**src/rtl/drp_reconf_seq.sv**
```systemverilog
// drp_reconf_seq
//   Reprograms a PLL through its DRP port, one table entry at a time, using
//   read-modify-write. PLL_RST is held for the whole update, then released,
//   and the sequencer waits for LOCKED before reporting DONE.
//
//   Ports
//     DCLK, RSTN        DRP clock, asynchronous active-low reset
//     START             update request, honoured only while idle
//     BUSY/DONE/ERROR   status: busy level, success pulse, sticky failure
//     ENTRY_IDX         index into the external entry table
//     ENTRY_ADDR/MASK/DATA  table contents for ENTRY_IDX (combinational)
//     DADDR/DEN/DWE/DI  DRP request side
//     DO/DRDY           DRP response side
//     PLL_RST/LOCKED    PLL reset (active high) and lock indicator
module drp_reconf_seq #(
  parameter int N_ENTRIES    = 23,
  parameter int IDX_W        = 5,
  parameter int RST_HOLD     = 4,
  parameter int DRDY_TIMEOUT = 64,
  parameter int LOCK_TIMEOUT = 4096
) (
  input  logic             DCLK,
  input  logic             RSTN,
  input  logic             START,
  output logic             BUSY,
  output logic             DONE,
  output logic             ERROR,
  output logic [IDX_W-1:0] ENTRY_IDX,
  input  logic [6:0]       ENTRY_ADDR,
  input  logic [15:0]      ENTRY_MASK,
  input  logic [15:0]      ENTRY_DATA,
  output logic [6:0]       DADDR,
  output logic             DEN,
  output logic             DWE,
  output logic [15:0]      DI,
  input  logic [15:0]      DO,
  input  logic             DRDY,
  output logic             PLL_RST,
  input  logic             LOCKED
);

  // One shared counter serves HOLD, both DRDY waits and the lock wait.
  localparam int MAX_A   = (RST_HOLD > DRDY_TIMEOUT) ? RST_HOLD : DRDY_TIMEOUT;
  localparam int CNT_MAX = (MAX_A > LOCK_TIMEOUT) ? MAX_A : LOCK_TIMEOUT;
  localparam int CNT_W   = $clog2(CNT_MAX + 1);

  localparam logic [IDX_W-1:0] LAST_IDX = IDX_W'(N_ENTRIES - 1);

  typedef enum logic [2:0] {
    S_IDLE,
    S_HOLD,
    S_RD,
    S_WAIT_R,
    S_WR,
    S_WAIT_W,
    S_REL,
    S_LOCK
  } state_t;

  state_t state, state_nxt;

  logic [CNT_W-1:0] cnt, cnt_nxt;
  logic [IDX_W-1:0] idx_q;
  logic             done_q;
  logic             err_q;
  logic             pll_rst_q;
  logic [6:0]       daddr_q;
  logic [15:0]      di_q;
  logic [15:0]      wdata_q;

  logic hold_end;
  logic drdy_to;
  logic lock_ok;
  logic lock_to;
  logic last_entry;

  function automatic logic [15:0] rmw_merge(input logic [15:0] rd,
                                            input logic [15:0] mask,
                                            input logic [15:0] data);
    // mask bit 1 keeps the current register bit, 0 takes the new one
    return (rd & mask) | (data & ~mask);
  endfunction

  assign hold_end   = (cnt == CNT_W'(RST_HOLD - 1));
  assign drdy_to    = (cnt == CNT_W'(DRDY_TIMEOUT - 1));
  // LOCKED is blanked for the first RST_HOLD cycles after release
  assign lock_ok    = (cnt >= CNT_W'(RST_HOLD)) && LOCKED;
  assign lock_to    = (cnt == CNT_W'(LOCK_TIMEOUT - 1));
  assign last_entry = (idx_q == LAST_IDX);

  always_ff @(posedge DCLK or negedge RSTN) begin
    if (!RSTN) begin
      state <= S_IDLE;
    end else begin
      state <= state_nxt;
    end
  end

  always_comb begin
    state_nxt = state;
    case (state)
      S_IDLE:   if (START) state_nxt = S_HOLD;
      S_HOLD:   if (hold_end) state_nxt = S_RD;
      S_RD:     state_nxt = S_WAIT_R;
      S_WAIT_R: begin
        if (DRDY)         state_nxt = S_WR;
        else if (drdy_to) state_nxt = S_IDLE;
      end
      S_WR:     state_nxt = S_WAIT_W;
      S_WAIT_W: begin
        if (DRDY)         state_nxt = last_entry ? S_REL : S_RD;
        else if (drdy_to) state_nxt = S_IDLE;
      end
      S_REL:    state_nxt = S_LOCK;
      S_LOCK:   if (lock_ok || lock_to) state_nxt = S_IDLE;
      default:  state_nxt = S_IDLE;
    endcase

    // The counter restarts on every state change, so each timed state
    // measures its own dwell time and never runs past its limit.
    cnt_nxt = '0;
    if (state_nxt == state &&
        (state == S_HOLD || state == S_WAIT_R ||
         state == S_WAIT_W || state == S_LOCK)) begin
      cnt_nxt = cnt + 1'b1;
    end
  end

  always_comb begin
    BUSY      = (state != S_IDLE);
    DEN       = (state == S_RD) || (state == S_WR);
    DWE       = (state == S_WR);
    // Address and write data follow the table during a strobe and hold
    // their previous value otherwise.
    DADDR     = DEN ? ENTRY_ADDR : daddr_q;
    DI        = DWE ? wdata_q : di_q;
    DONE      = done_q;
    ERROR     = err_q;
    ENTRY_IDX = idx_q;
    PLL_RST   = pll_rst_q;
  end

  always_ff @(posedge DCLK or negedge RSTN) begin
    if (!RSTN) begin
      cnt       <= '0;
      idx_q     <= '0;
      done_q    <= 1'b0;
      err_q     <= 1'b0;
      pll_rst_q <= 1'b0;
      daddr_q   <= '0;
      di_q      <= '0;
    end else begin
      cnt    <= cnt_nxt;
      done_q <= (state == S_LOCK) && lock_ok;
      if (DEN) daddr_q <= ENTRY_ADDR;
      if (DWE) di_q    <= wdata_q;
      case (state)
        S_IDLE: begin
          if (START) begin
            err_q     <= 1'b0;
            idx_q     <= '0;
            pll_rst_q <= 1'b1;
          end
        end
        S_WAIT_R: begin
          if (!DRDY && drdy_to) err_q <= 1'b1;
        end
        S_WAIT_W: begin
          if (DRDY) begin
            if (last_entry) pll_rst_q <= 1'b0;
            else            idx_q     <= idx_q + 1'b1;
          end else if (drdy_to) begin
            // PLL stays in reset: its registers are only partly written
            err_q <= 1'b1;
          end
        end
        S_LOCK: begin
          if (!lock_ok && lock_to) err_q <= 1'b1;
        end
        default: ;
      endcase
    end
  end

  // Merged write word; always captured before the WR strobe that uses it.
  always_ff @(posedge DCLK) begin
    if (state == S_WAIT_R && DRDY) begin
      wdata_q <= rmw_merge(DO, ENTRY_MASK, ENTRY_DATA);
    end
  end

endmodule

```
**config.mk**
```make
export PLATFORM = asap7
export DESIGN_NAME = drp_reconf_seq
export DESIGN_NICKNAME = d
export VERILOG_FILES = /design/src/rtl/drp_reconf_seq.sv
export SDC_FILE = /design/constraint.sdc
export NUM_CORES = 1
export LEC_CHECK = 0
export BUFFER_PORTS_ARGS = -buffer_cell BUFx2_ASAP7_75t_R
export CAP_MARGIN = 5
export CORE_MARGIN = 1.2
export CORE_UTILIZATION = 30
export CORNER = TC
export DETAILED_ROUTE_END_ITERATION = 12
export MAX_ROUTING_LAYER = M5
export PLACE_DENSITY = 0.63
export REMOVE_ABC_BUFFERS = 1
export SETUP_SLACK_MARGIN = 2.0
export SKIP_CTS_REPAIR_TIMING = 1
export SYNTH_ARGS = -nofsm -noshare
export SYNTH_HDL_FRONTEND = slang
export SYNTH_SLANG_ARGS = --single-unit
```
**constraint.sdc**
```tcl
# times in ps, capacitances in fF
create_clock -name DCLK -period 440 [get_ports DCLK]
set_input_delay 44 -clock DCLK [delete_from_list [all_inputs] [get_ports DCLK]]
set_output_delay 44 -clock DCLK [all_outputs]
set_load 5 [all_outputs]
```
==> qor.yml <==
n_fill_cell: 692
synthFlopType: "DFFASRHQNx1"
vias: 3174
core_area_um2: 145.0
status: "complete, no violations"
path_cells: "INVx1 > AND2x2 > OAI21x1 > OA21x2 > BUFx2"
arrival_ps: 366
rows: 44
clk_path_buf_depth: 2
seqCellArea_um2: 22.48
port_buffers: 93
multi_input_area_um2: 19.84
hp-start: "ENTRY_ADDR[1]"
crit_type: "flop to primary output"
grt_max_degree: 48
cp_max_fo: 15
power_mw: 0.7698
wl_um: 906
grt_pass1_wl_um: 1463
cts_tree: "built"
drv_slew: 0
critPathSlowestCell: "DFFASRHQNx1"
dp_slack_ps: 92.55
critPathBufInv: 2
finalSetupViolations: 0
cp-start-kind: "flop"
rsz0062_at_grt: "no"
route.antenna.remaining_nets: 0
grt_use_total: 0.06996
final_cells: 533
p_leak_nw: 43.02
num_antenna_cells: 0
boundaryPins: 94
grt_use_m3: 0.09833
period_share: 0.9323
overflow: 0
clk_pin_slew_ps: 21
cp-end-kind: "primary output"
hold_path.class: "primary input to flop"
syn_area_per_cell_um2: 0.1496
async_flop_share: 0.7460
grtUsagem2: 0.1181
start_util: 0.3115
die_h_um: 14.67
yosys-top-cells-area: "DFFASRHQNx1, DFFHQNx1, AOI21x1, NAND2x1, AND2x2"
dp.cells: 516
ys_ff_latch: 63
p_per_area_nw_per_um2: 13360
final.min_clock_period_ps: 410.2
worstMarginPinSlew_ps: 216.0
wl_per_cell_um: 1.700
ir_drop_mv: 2.722
slew_headroom: 0.3250
rrSetupSlack_ps: 88
r2r_cells: 6
clk_latency_ps: 62
syn-cell-area_um2: 45.17
clockRootBuffer: "BUFx4"
drt_iter0_drc: 86
place_area_um2: 55.40
postLayoutSetupSlackWorst_ps: 29.80
drv_cap: 0
fp.dieW_um: 14.67
syn_to_final_growth_pct: 27.57
m4_usage: 0.02225
via_per_inst: 5.955
crit_required_ps: 396
r2r-start: "cnt[0]"
ys.warnings.count: 1
clock-sinks: 63
busiest_layer: "M2"
hold-worst-slack_ps: 4.959
yosys.area.top_type: "DFFASRHQNx1"
fin_skew_ps: 3.879
max_freq_mhz: 2438
critical-path-top-delay-family: "compound AO/OA/AOI/OAI gates"
ys_types: 35
final_net_count: 500
r2r_end: "cnt[1]"
synth-seq-area-share: 0.4977
slowest_delay_ps: 94
fp.dieArea_um2: 215.2
postSynthCellCount: 302
drive_gt1_frac: 0.4225
drtPass1Iterations: 2
grt_pass1_vias: 3169
synth_top_cell_area_share: 0.3944
tns_ps: 0
hpwl_um: 689.9
hold_end: "daddr_q[1]"
post-route-drc-count: 0
numCtsBuffers: 9
cts-htree-levels: 3
finish.utilization: 0.3974
cp-startpoint: "state[1]"
gp_congestion: 0.5604
hold_violations: 0
final_area_um2: 57.62
hold_depth: 2
==> routing by layer <==
metal | wire length (µm) | vias up
M5 | 52 | 0
M6 | 0 | 0
M1 | - | 1250
M4 | 86 | 48
M3 | 402 | 182
M7 | 0 | -
M2 | 364 | 1694
==> synth_stat cells (7+ instances only) <==
library cell	n
INVx1	33
BUFx2	11
AND4x1	8
DFFASRHQNx1	47
OR2x2	7
OAI21x1	8
OR3x1	8
AOI21x1	34
OA211x2	17
NAND2x1	30
DFFHQNx1	16
OA21x2	8
AND2x2	25
==> sequential cells by signal (all words and copies together), names as in the netlist <==
name	flops
DONE	1
ENTRY_IDX	5
ERROR	1
PLL_RST	1
cnt	13
daddr_q	7
di_q	16
state	3
wdata_q	16
==> cell usage in the layout, fill, tap and decap left out <==
master / instances
BUFx4: 9
XNOR2x2: 4
AND3x1: 6
AO221x1: 1
BUFx3: 2
INVx1: 33
NAND2x1: 30
AND4x1: 8
OA21x2: 8
DFFHQNx1: 16
BUFx24: 1
TIEHIx1: 47
OAI21x1: 8
NOR2x1: 3
AO211x2: 1
BUFx10: 2
NOR3x1: 1
NAND3x1: 2
AO22x1: 1
OR4x1: 6
XOR2x2: 2
AOI21x1: 34
BUFx2: 96
OR3x1: 8
DFFASRHQNx1: 47
OR5x1: 2
AND4x2: 4
OR2x2: 7
AND2x2: 25
INVx2: 1
AO21x2: 1
AO21x1: 3
AOI211x1: 1
AND3x2: 5
OA211x2: 17
OR3x2: 1
BUFx4f: 2
==> logic make-up after synthesis <==
family,Yosys count,share of synthesized area
flip-flops,63,0.4977
AND/OR/NAND/NOR,108,0.2243
XOR/XNOR,6,0.02130
buffers and inverters,49,0.06198
other,1,0.0009684
AO/OA/AOI/OAI,75,0.1937
==> cell type report <==
type                    count  area share
flip-flops and latches     63      0.3902
multi-input cells         189      0.3444
repair buffers             96      0.1220
well taps                  88     0.04453
clock buffers              16     0.03720
tie cells                  47     0.03568
inverters                  34     0.02606
==> worst max-delay path by stage <==
stage	to	slack, ps	cells after the start
floorplan	DI[0]	6	5
global placement	DADDR[6]	96	5
detailed placement	cnt[8]	93	6
CTS	DADDR[2]	26	5
global route	DADDR[2]	12	5
finish	DADDR[2]	30	5
==> report_power, final <==
group	switching [mW]	internal (mW)
logic	0.192	0.127
registers	0.0458	0.254
clock network	0.0604	0.0907
No activity file was read; power rests on OpenSTA's default activity.
